**config.mk**
```make
export PLATFORM = ihp-sg13g2
export DESIGN_NAME = mem_port_arbiter
export DESIGN_NICKNAME = d
export VERILOG_FILES = /design/src/rtl/mem_port_arbiter_pkg.sv /design/src/rtl/mem_port_arbiter_arb2_pick.sv /design/src/rtl/mem_port_arbiter.sv
export SDC_FILE = /design/constraint.sdc
export NUM_CORES = 1
export LEC_CHECK = 0
export BUFFER_PORTS_ARGS = -buffer_cell sg13g2_buf_2
export CORE_ASPECT_RATIO = 1.2
export CORE_UTILIZATION = 47
export CTS_CLUSTER_DIAMETER = 100
export CTS_CLUSTER_SIZE = 4
export DETAILED_ROUTE_END_ITERATION = 6
export PLACE_DENSITY = 0.78
export SLEW_MARGIN = 20
export SYNTH_ARGS = -nofsm -noshare
export SYNTH_HDL_FRONTEND = slang
export SYNTH_SLANG_ARGS = --single-unit
export TNS_END_PERCENT = 30
```
**constraint.sdc**
```tcl
create_clock -name clk -period 1.05 [get_ports clk]
set_clock_uncertainty 0.1 [all_clocks]
set_input_delay 0.1575 -clock clk [delete_from_list [all_inputs] [get_ports clk]]
set_output_delay 0.1575 -clock clk [all_outputs]
set_load 0.01 [all_outputs]
```
**src/rtl/mem_port_arbiter_pkg.sv**
```systemverilog
// Shared definitions for the memory port arbiter: defaults, state encoding, port ids.
package mem_port_arbiter_pkg;

    localparam int ADDR_W_DEF = 12;
    localparam int DATA_W_DEF = 16;

    typedef enum logic [1:0] {
        ST_IDLE   = 2'd0,
        ST_ACCESS = 2'd1,
        ST_WAIT   = 2'd2,
        ST_DONE   = 2'd3
    } arb_state_e;

    // Port ids double as bit positions in the request/grant vectors.
    localparam logic PORT_F = 1'b0;
    localparam logic PORT_D = 1'b1;

    // Load value for the WAIT down-counter: terminal count 0 marks the last WAIT cycle.
    function automatic logic [2:0] wait_init(input int rd_lat);
        return 3'(rd_lat - 1);
    endfunction

endpackage

```
**src/rtl/mem_port_arbiter_arb2_pick.sv**
```systemverilog
// Two-way combinational picker: one-hot grant from {D, F} requests.
module arb2_pick
    import mem_port_arbiter_pkg::*;
(
    input  logic [1:0] req,
    input  logic       last,
    input  logic       rr_en,
    output logic [1:0] gnt
);

    // Single requester always wins; a tie goes to the port not granted last (RR) or to D.
    always_comb begin
        gnt = 2'b00;
        case (req)
            2'b01:   gnt = 2'b01;
            2'b10:   gnt = 2'b10;
            2'b11:   gnt = (rr_en && (last == PORT_D)) ? 2'b01 : 2'b10;
            default: gnt = 2'b00;
        endcase
    end

endmodule

```
**src/rtl/mem_port_arbiter.sv**
```systemverilog
// Serialises fetch (F) and data (D) accesses onto the single-port main memory.
//
//  state  | meaning
//  IDLE   | waiting for a request; winner's address/we/wdata latched on exit
//  ACCESS | single mem_en cycle, grant pulse to the winner
//  WAIT   | reads only: RD_LAT cycles, read data captured in the last one
//  DONE   | done pulse to the winner
module mem_port_arbiter
    import mem_port_arbiter_pkg::*;
#(
    parameter int ADDR_W = ADDR_W_DEF,
    parameter int DATA_W = DATA_W_DEF,
    parameter int RD_LAT = 1,
    parameter int RR_EN  = 1
) (
    input  logic              clk,
    input  logic              reset_n,
    input  logic              f_req,
    input  logic [ADDR_W-1:0] f_addr,
    output logic              f_gnt,
    output logic              f_done,
    output logic [DATA_W-1:0] f_rdata,
    input  logic              d_req,
    input  logic              d_we,
    input  logic [ADDR_W-1:0] d_addr,
    input  logic [DATA_W-1:0] d_wdata,
    output logic              d_gnt,
    output logic              d_done,
    output logic [DATA_W-1:0] d_rdata,
    output logic              mem_en,
    output logic              mem_we,
    output logic [ADDR_W-1:0] mem_addr,
    output logic [DATA_W-1:0] mem_wdata,
    input  logic [DATA_W-1:0] mem_rdata,
    output logic              busy
);

    localparam logic       RR_BIT    = (RR_EN != 0);
    localparam logic [2:0] CNT_START = wait_init(RD_LAT);

    arb_state_e        state_q, state_d;
    logic              last_gnt_q, last_gnt_d;
    logic              win_q, win_d;
    logic              we_q, we_d;
    logic [ADDR_W-1:0] addr_q, addr_d;
    logic [DATA_W-1:0] wdata_q, wdata_d;
    logic [2:0]        cnt_q, cnt_d;
    logic [DATA_W-1:0] f_rdata_q, f_rdata_d;
    logic [DATA_W-1:0] d_rdata_q, d_rdata_d;
    logic [1:0]        pick_gnt;

    arb2_pick u_pick (
        .req   ({d_req, f_req}),
        .last  (last_gnt_q),
        .rr_en (RR_BIT),
        .gnt   (pick_gnt)
    );

    // State and datapath registers; reset abandons any transaction in flight.
    always_ff @(posedge clk) begin
        if (!reset_n) begin
            state_q    <= ST_IDLE;
            last_gnt_q <= PORT_D;
            win_q      <= PORT_F;
            we_q       <= 1'b0;
            addr_q     <= '0;
            wdata_q    <= '0;
            cnt_q      <= '0;
            f_rdata_q  <= '0;
            d_rdata_q  <= '0;
        end else begin
            state_q    <= state_d;
            last_gnt_q <= last_gnt_d;
            win_q      <= win_d;
            we_q       <= we_d;
            addr_q     <= addr_d;
            wdata_q    <= wdata_d;
            cnt_q      <= cnt_d;
            f_rdata_q  <= f_rdata_d;
            d_rdata_q  <= d_rdata_d;
        end
    end

    // Next state: requests are only looked at in IDLE.
    always_comb begin
        state_d = state_q;
        case (state_q)
            ST_IDLE:   if (|pick_gnt) state_d = ST_ACCESS;
            ST_ACCESS: state_d = we_q ? ST_DONE : ST_WAIT;
            ST_WAIT:   if (cnt_q == 3'd0) state_d = ST_DONE;
            ST_DONE:   state_d = ST_IDLE;
            default:   state_d = ST_IDLE;
        endcase
    end

    // Request latch, latency counter and read-data capture into the winner's register only.
    always_comb begin
        last_gnt_d = last_gnt_q;
        win_d      = win_q;
        we_d       = we_q;
        addr_d     = addr_q;
        wdata_d    = wdata_q;
        cnt_d      = cnt_q;
        f_rdata_d  = f_rdata_q;
        d_rdata_d  = d_rdata_q;
        case (state_q)
            ST_IDLE: begin
                if (|pick_gnt) begin
                    win_d      = pick_gnt[1];
                    last_gnt_d = pick_gnt[1];
                    if (pick_gnt[1]) begin
                        we_d    = d_we;
                        addr_d  = d_addr;
                        wdata_d = d_wdata;
                    end else begin
                        we_d    = 1'b0;
                        addr_d  = f_addr;
                        wdata_d = '0;
                    end
                end
            end
            ST_ACCESS: cnt_d = CNT_START;
            ST_WAIT: begin
                if (cnt_q == 3'd0) begin
                    if (win_q == PORT_D) d_rdata_d = mem_rdata;
                    else                 f_rdata_d = mem_rdata;
                end else begin
                    cnt_d = cnt_q - 3'd1;
                end
            end
            default: ;
        endcase
    end

    // Moore outputs; the memory bus is forced to zero outside the ACCESS cycle.
    always_comb begin
        mem_en    = (state_q == ST_ACCESS);
        mem_we    = mem_en & we_q;
        mem_addr  = mem_en ? addr_q  : '0;
        mem_wdata = mem_en ? wdata_q : '0;
        f_gnt     = mem_en & (win_q == PORT_F);
        d_gnt     = mem_en & (win_q == PORT_D);
        f_done    = (state_q == ST_DONE) & (win_q == PORT_F);
        d_done    = (state_q == ST_DONE) & (win_q == PORT_D);
        busy      = (state_q != ST_IDLE);
        f_rdata   = f_rdata_q;
        d_rdata   = d_rdata_q;
    end

endmodule

```
# Yosys cells after proc, flatten, opt, wreduce, memory -nomap -nowiden
# Index checks and enable logic that the tools add are counted.
[totals]
output_inout_bits = 67
ff_bits = 68
inputBits = 61
elab_cells = 48
[op_classes]
bitwise_logic = 6
eq_ne = 9
n_mux = 13
n_reduce_logical = 10
n_addsub = 1
[ops]
columns = ["operator", "n"]
rows = [
  ["$mux 16", 2],
  ["$mux 12", 2],
  ["$eq 2x2->1 const B", 4],
  ["$pmux 2 s4", 1],
  ["$mux 2", 3],
  ["$ne 2x2->1 const B", 3],
  ["$pmux 2 s3", 1],
  ["$pmux 3 s2", 1],
  ["$reduce_and 2->1", 3],
  ["$reduce_and 3->1", 2],
  ["$and 1x1->1", 5],
  ["$eq 2x1->1 const B", 2],
  ["$reduce_bool 2->1", 2],
  ["$logic_not 3->1", 1],
  ["$mux 3", 1],
  ["$sub 3x1->3 const B", 1],
  ["$logic_not 2->1", 1],
  ["$mux 1", 2],
  ["$reduce_or 2->1", 1],
  ["$not 1->1", 1],
]

# Depth between registers and ports, before layout
# Gate-level depths: netlist of run 1.
[logic_depth]
word_depth = 5
ltp_mapped = 5
depth_no_buf = 4

# Cells and area by module
# Synthesis of run 1 repeated with hierarchy kept, for this count alone.
[unflattened]
hier_cells = 357
area_unflattened_um2 = 6348.5
[by_module_without_submodules]
columns = ["module", "area_each_um2", "cells_each", "seq_area_each_um2", "instances"]
rows = [
  ["mem_port_arbiter", 6308.6, 352, 3331.2, 1],
  ["arb2_pick", 39.9, 5, 0.0, 1],
]

# Worst setup path after synthesis of run 1
# OpenSTA, ideal clock, no wires.
[synth_timing]
path_type = "reg-to-reg"
from = "register cnt_q[0]"
to = "register d_rdata_q[10], in the netlist d_rdata[10]"
required_ns = 0.828
stages_incl_launch_ff = 6
period_less_slack_ns = 1.062
setup_ns = 0.122
n_path_buf = 2
path_slack_ns = -0.012
t_arrival_ns = 0.840
path_cell_list = "dfrbpq_1 nor4_2 and3_1 buf_8 buf_8 mux2_1"
[synth_between]
elab_chain_cells = 2
[synth_rtl]
columns = ["item", "line", "source"]
rows = [
  ["start: declaration", "mem_port_arbiter.sv:47", "logic [2:0] cnt_q, cnt_d;"],
  ["start signal: assignment", "mem_port_arbiter.sv:78", "cnt_q <= cnt_d;"],
  ["$logic_not 3->1", "mem_port_arbiter.sv:124", "if (cnt_q == 3'd0) begin"],
  ["$reduce_and 3->1 (no line)", "--", ""],
  ["end signal: assignment", "mem_port_arbiter.sv:80", "d_rdata_q <= d_rdata_d;"],
  ["end: declaration", "mem_port_arbiter.sv:49", "logic [DATA_W-1:0] d_rdata_q, d_rdata_d;"],
]
# Every way passes these cells.
# A chain may end at the register's enable or synchronous reset.

# Final worst setup path of run 1
[layout_timing]
from = "register state_q[1]"
to = "output port f_gnt"
[layout_between]
elab_chain_cells = 2
[layout_rtl]
columns = ["item", "line", "source"]
rows = [
  ["start: declaration", "mem_port_arbiter.sv:41", "arb_state_e state_q, state_d;"],
  ["start signal: assignment", "mem_port_arbiter.sv:72", "state_q <= state_d;"],
  ["$eq 2x1->1", "mem_port_arbiter.sv:137", "mem_en = (state_q == ST_ACCESS);"],
  ["$and 1x1->1", "mem_port_arbiter.sv:141", "f_gnt = mem_en & (win_q == PORT_F);"],
  ["end: declaration", "mem_port_arbiter.sv:20", "output logic f_gnt,"],
]
# Every way passes these cells.

==> impl_results.md, run 1 <==
* RSZ-0062 raised after global routing: yes
* Worst Path Class, Setup: register to output port
* Endpoint type of the worst setup path: output port
* Post-synth cell types at 26
* Worst Path Arrival at around 1.1 ns
* Commonest non-fill, non-tap cell in the layout: buf_2
* Failing checks: max-fanout violations, negative setup slack
* Cell Area, Synth at between 0.006 and 0.007 mm²
* CP Cell Sequence: buf_8 > nor2b_2 > buf_8 > buf_16 > buf_16 > nor2b_2 > buf_2
* Seq cells post-synth at between 60 and 70
* DIE AREA at 0.0233 mm²
* HPWL after DPL at 12,100 µm
* # H-tree levels at 4
* Largest family of logic cells by synthesized area: simple AND/OR/NAND/NOR gates
* Core area at around 0.013 mm²
* Max-cap violations at 0
* Compound-gate portion of the synthesized area at a little over an eighth
* Clk buf depth at 2
* WL per Instance at 24.3 µm
* Worst Hold Launch: mem_rdata[2]
* FF-to-FF End: f_rdata[2]
* Slew @ Worst Pin at about 0.19 ns
* Min-Delay Path Depth at 3
* First-pass GRT wire length at between 20,000 and 30,000 µm
* Iter 0 DRT Violations at 282
* CTS tree: built
* Post-route DRC at 0
* # rows at 33
* Reg2reg path depth at 5
* Routed WL at roughly 16,000 µm
* Minimum clock period at 1.36 ns
* Tapcell count at 0
* DRT Pass-1 Iters at 5
* Share of layout cells above drive strength 1 at between 20 and 30%
* Chip width at 142 µm
* CP required at between 0.7 and 0.8 ns
* Fill cell count at between 500 and 600
* Worst path slowest cell: dfrbpq_2
* Mux contribution to synthesized area at 8.93%
* CP max FO at 8
* CTS buffer count at 17
* Sequential area share after synthesis at 51.2%
* Post-synthesis cell count at between 300 and 400
* Skew-Pair Late Insertion Delay at 0.33 ns
* Final Hold Viols at 0
* Count of buffers from port buffering at 127
* Reg2reg start: state_q[0]
* Worst Path Buf+Inv at 5
* Clock-pin slew of the registers on the worst-case setup and hold paths at approximately 0.030 ns
* Avg Inst Size Synth at between 15 and 20 µm²
* Worst min-delay path class: input pin to register
* Setup crit start kind: register
* R2r setup slk at -0.17 ns
* Nets@finish at 724
* Max frequency at around 740 MHz
* Commonest non-fill, non-tap cells in the layout: 144 x buf_2, 92 x and2_1, 68 x tiehi
* Pwr Density at around 780 mW/mm²
* Yosys warning count at 1
* Fraction of the cycle the final worst path needs at 129%
* Leak Pwr at roughly 310 nW
* Initial Utilization at a little under 50%
* Outcome: finished, violations left
* Synth-to-Final Area Change at 50.3%
* Ant. Diodes at 0
* DIE HEIGHT at about 160 µm
* Final Slew Violations at 0
* Number of routed nets with antenna violations at 0
* Final Instance Area at 0.00978 mm²
* Routability cong. at around 0.53
* GRT Util Overall at 9.64%
* CTS root buffer: buf_4
* Largest net degree at the start of global routing at 17
* Post-synthesis xor/xnor area fraction at 0.223%
* Slew headroom at around 90%
* Grt total ovfl at 0
* Pins over their fanout limit at 1
* Vias per std cell at around 5.5
* Vias at 3,700
* IO Pins at roughly 130
* CP delay by family, top: buffers and inverters
* Peak supply drop at approximately 11,000 µV
* DP Area at ~0.0085 mm²
* CTS sink cnt at 68
* Antenna violations before repair at 0
* Vias in the first global route at 3,752
* Total power at 7.64 mW
* Final setup vio count at 72
* Worst Hold End: d_rdata[2]
* Crit path largest cell delay at 0.19 ns
* Pre-CTS WS at -0.155 ns
* Final worst slack at -0.306 ns
* Post-synthesis simple-gate area fraction at about a fifth
==> cell usage after synthesis <==
cell type	count	share of area, %
nor3_1	3	0.42
nand3b_1	1	0.20
nor2b_1	3	0.42
a21oi_1	21	2.9
a221oi_1	25	5.6
nor2_1	4	0.45
nor2_2	1	0.17
nand2b_1	1	0.14
tiehi	1	0.11
buf_4	1	0.22
dfrbpq_1	68	51
xnor2_1	1	0.22
nand4_1	18	3.0
buf_1	22	2.5
buf_2	11	1.5
and2_1	92	13
or2_1	2	0.28
nand2_1	5	0.56
o21ai_1	31	4.3
and3_1	2	0.39
buf_8	3	1.1
nand3_1	2	0.28
nor4_2	1	0.33
mux2_1	32	8.9
inv_1	19	1.6
a22oi_1	2	0.33
==> report_power, final <==
group          internal, mW  switching [mW]
Sequential             3.89           0.100
Combinational         0.900           0.826
Clock                  1.18           0.735
Total                  5.98            1.66
==> routing by layer <==
layer	track usage, %	wire (µm)
Metal2	26.0	9150
Metal3	13.4	6300
Metal4	0.632	892
Metal5	0	2
==> sequential cells by signal (all words and copies together), names as in the netlist <==
name and flops:
d_rdata 16, f_rdata 16, wdata_q 16, cnt_q 3
state_q 2, addr_q 12, last_gnt_q 1, we_q 1
win_q 1
==> tightest hold or removal path, delay by kind of cell <==
kind / cells / cell delay, ns
buffers and inverters: 1 / 0.06
multiplexers: 1 / 0.12
AND/OR/NAND/NOR: 1 / 0.08
==> worst max-delay path by stage <==
stage / endpoint / start / slack (ns) / cells past startpoint
floorplan: d_rdata[10] / cnt_q[2] / 0.006 / 5
global placement: d_rdata[1] / state_q[0] / -0.06 / 4
detailed placement: f_gnt / state_q[1] / -0.15 / 7
CTS: f_gnt / state_q[1] / -0.28 / 7
global route: f_gnt / state_q[0] / -0.37 / 6
finish: f_gnt / state_q[1] / -0.31 / 7
==> cell families after synthesis <==
| kind of cell | after synthesis |
|---|---|
| AND/OR/NAND/NOR | 135 |
| flip-flops | 68 |
| AO/OA/AOI/OAI | 79 |
| XOR/XNOR | 1 |
| multiplexers | 32 |
| other | 1 |
| buffers and inverters | 56 |
==> layout make-up <==
cell class | instances | area (µm²) | area share [%]
Clock buffer | 17 | 392 | 4.01
Clock inverter | 12 | 65.3 | 0.668
Inverter | 19 | 105 | 1.08
Multi-Input combinational cell | 247 | 2730 | 27.9
Sequential cell | 68 | 3340 | 34.1
Tie cell | 68 | 494 | 5.05
Timing Repair Buffer | 242 | 2660 | 27.2
==> through the flow <==
step	setup TNS (ns)	utilization, %	hold WS, ns	std cells
2_1_floorplan	0	-	0.174	439
4_1_cts	-11.86	72.4	0.000307	668
6_report	-12.39	73.2	0.0253	673
3_3_place_gp	-1.46	63.3	0.190	595
5_1_grt	-18.98	73.2	0.00814	673
3_5_place_dp	-3.98	63.4	0.197	596
==> what timing repair did <==
item / CTS / global route
setup buffers: 4 / 0
resized for setup: 14 / 6
hold buffers: 39 / 5
hold endpoints to repair: 49 / 9
pin swaps: 3 / 2
endpoints found under the setup margin: 84 / 98
No activity file was read; power rests on OpenSTA's default activity.
==> run 2, diff against run 1 <==
==> constraint.sdc (replaced) <==
create_clock -name clk -period 1.05 [get_ports clk]
set_clock_uncertainty 0.1 [all_clocks]
set_input_delay 0.105 -clock clk [delete_from_list [all_inputs] [get_ports clk]]
set_output_delay 0.105 -clock clk [all_outputs]
set_load 0.01 [all_outputs]
==> run 2 against run 1 <==
The run still ends with max-fanout violations, negative setup slack unresolved. Global-route usage about the same. Worst setup slack better by 0.044 ns. Die area unchanged. Critical path depth down 1. Maximum frequency up 3.3%. Via count up 0.62%. Sequential share of layout area down 1.0 points. Largest cell class unchanged.
==> impl_results.md, run 2 (synthesis gave the netlist of run 1 again) <==
* Setup TNS at -11.12 ns
* Final Hold Viols at 0
* Vias in the first global route at roughly 3,800
* Pre-CTS WS at -0.0873 ns
* # rows at 33
* Fill cell count at roughly 560
* Fraction of the cycle the final worst path needs at 125%
* CP Cell Sequence: buf_8 > nor2b_2 > buf_8 > buf_16 > and2_1 > buf_2
* DIE HEIGHT at roughly 160 µm
* Failing checks: max-fanout violations, negative setup slack
* Max frequency at ~760 MHz
* Clock-pin slew of the registers on the worst-case setup and hold paths at 0.03 ns
* GRT Util Overall at 9.66%
* Reg2reg start: state_q[0]
* Vias at around 3,700
* Peak supply drop at 8940 µV
* Final Slew Violations at 0
* IO Pins at roughly 130
* Minimum clock period at roughly 1.3 ns
* Pins over their fanout limit at 1
* CTS buffer count at 17
* Pwr Density at a little under 800 mW/mm²
* Worst Path Arrival at ~1.1 ns
* Post-route DRC at 0
* Nets@finish at 729
* CP max FO at 7
* Setup crit start kind: register
* Skew-Pair Late Insertion Delay at 0.33 ns
* Worst min-delay path class: input pin to register
* Endpoint type of the worst setup path: output port
* Outcome: finished, violations left
* Crit-path most repeated cell: buf_8
* WL per Instance at 24.5 µm
* Worst Path Class, Setup: register to output port
* Clk buf depth at 2
* Initial Utilization at between 40% and 50%
* Worst path slowest cell: dfrbpq_2
* Placed Cells at approximately 600
* RSZ-0062 raised after global routing: yes
* Routability cong. at roughly 0.53
* Chip width at 142 µm
* Grt total ovfl at 0
* CTS root buffer: buf_4
* Reg2reg path depth at 5
* Count of buffers from port buffering at roughly 130
* Worst Path Buf+Inv at 4
* FF-to-FF End: f_rdata[7]
* Commonest non-fill, non-tap cells in the layout: 136 x buf_2, 92 x and2_1, 68 x tiehi
* CTS sink cnt at 68
* Max-cap violations at 0
* DP Area at approximately 0.0086 mm²
* CP delay by family, top: buffers and inverters
* Antenna violations before repair at 0
* # H-tree levels at 4
* First-pass GRT wire length at between 20,000 and 30,000 µm
* Routed WL at about 17,000 µm
* Tapcell count at 0
* Vias per std cell at 5.49
* Final Instance Area at between 0.01 and 0.015 mm²
* Synth-to-Final Area Change at 54.8%
* Slew headroom at around 90%
* CP required at 0.84 ns
* DIE AREA at 0.0233 mm²
* Share of layout cells above drive strength 1 at approximately 28%
* Total power at between 7 and 8 mW
* Crit path largest cell delay at 0.20 ns
* Worst Hold Launch: d_req
* Worst Hold End: wdata_q[4]
* Min-Delay Path Depth at 4
* Slew @ Worst Pin at 0.187 ns
* R2r setup slk at -0.14 ns
* Core area at 0.0134 mm²
* Ant. Diodes at 0
* Number of routed nets with antenna violations at 0
* Leak Pwr at 298 nW
* Final Non-Filler Cells at between 600 and 700
* Iter 0 DRT Violations at ~210
* Final worst slack at -0.263 ns
* DRT Pass-1 Iters at 5
* HPWL after DPL at around 12,000 µm
* Largest net degree at the start of global routing at 17
* Commonest non-fill, non-tap cell in the layout: buf_2
* CTS tree: built
* Final setup vio count at 65
run 2: changes by cell type in the layout (fill, tap and decap cells not counted):
cell | before | now
buf_1 | 38 | 36
nor2b_2 | 2 | 1
nand2_1 | 5 | 3
buf_2 | 144 | 136
inv_1 | 30 | 29
nand2_2 | 0 | 2
inv_2 | 1 | 2
nor3_1 | 3 | 2
nor3_2 | 0 | 1
buf_16 | 2 | 4
buf_8 | 23 | 32
nor2b_1 | 1 | 2
dlygate4sd3_1 | 44 | 48
run 2: final cells by class:
cell class	instances	area (µm²)	area share [%]
Multi-Input combinational cell	247	2740	27.2
Tie cell	68	494	4.90
Inverter	19	107	1.06
Timing Repair Buffer	247	2940	29.2
Clock inverter	12	65.3	0.649
Clock buffer	17	392	3.89
Sequential cell	68	3340	33.1
run 2: worst max-delay path by stage:
stage / from / to / slack, ns / cells past startpoint
after floorplan: cnt_q[2] / d_rdata[10] / 0.006 / 5
after global placement: state_q[0] / d_rdata[2] / -0.05 / 4
after detailed placement: state_q[0] / f_rdata[12] / -0.09 / 4
after CTS: state_q[0] / mem_addr[9] / -0.26 / 6
after global routing: state_q[0] / mem_wdata[2] / -0.34 / 6
final: state_q[0] / mem_addr[0] / -0.26 / 6
run 2: worst reg2reg max path, stage by stage, from the launching register on:
cell and delay, ns:
dfrbpq_2 0.20, buf_1 0.09, nor4_2 0.14, nand3b_1 0.22
buf_4 0.17, mux2_1 0.16
run 2: layer usage:
metal	global-route usage, %	vias to the layer above	wire (µm)
Metal2	26.5	1698	9390
Metal3	13.2	133	6270
Metal1	-	1890	-
Metal4	0.494	2	935
Metal5	0	-	7
run 2: where the power goes:
| part | internal, mW | switching, mW |
|---|---|---|
| logic | 1.06 | 0.867 |
| registers | 3.89 | 0.101 |
| clock network | 1.18 | 0.749 |
| total | 6.13 | 1.72 |
run 2: repair_timing:
action,CTS,global route
setup buffers,3,1
pin swaps,3,8
cloned,0,0
endpoints found under the setup margin,90,94
gates resized for setup,14,21
hold endpoints to repair,61,1
hold buffers,47,1
run 2: per-stage QoR:
step           utilization [%]  hold slack [ns]
6_report                  75.4           0.0222
5_1_grt                   75.4           0.0167
4_1_cts                   74.1          0.00729
3_5_place_dp              64.1            0.199
3_3_place_gp              64.1            0.189
2_1_floorplan                -            0.121
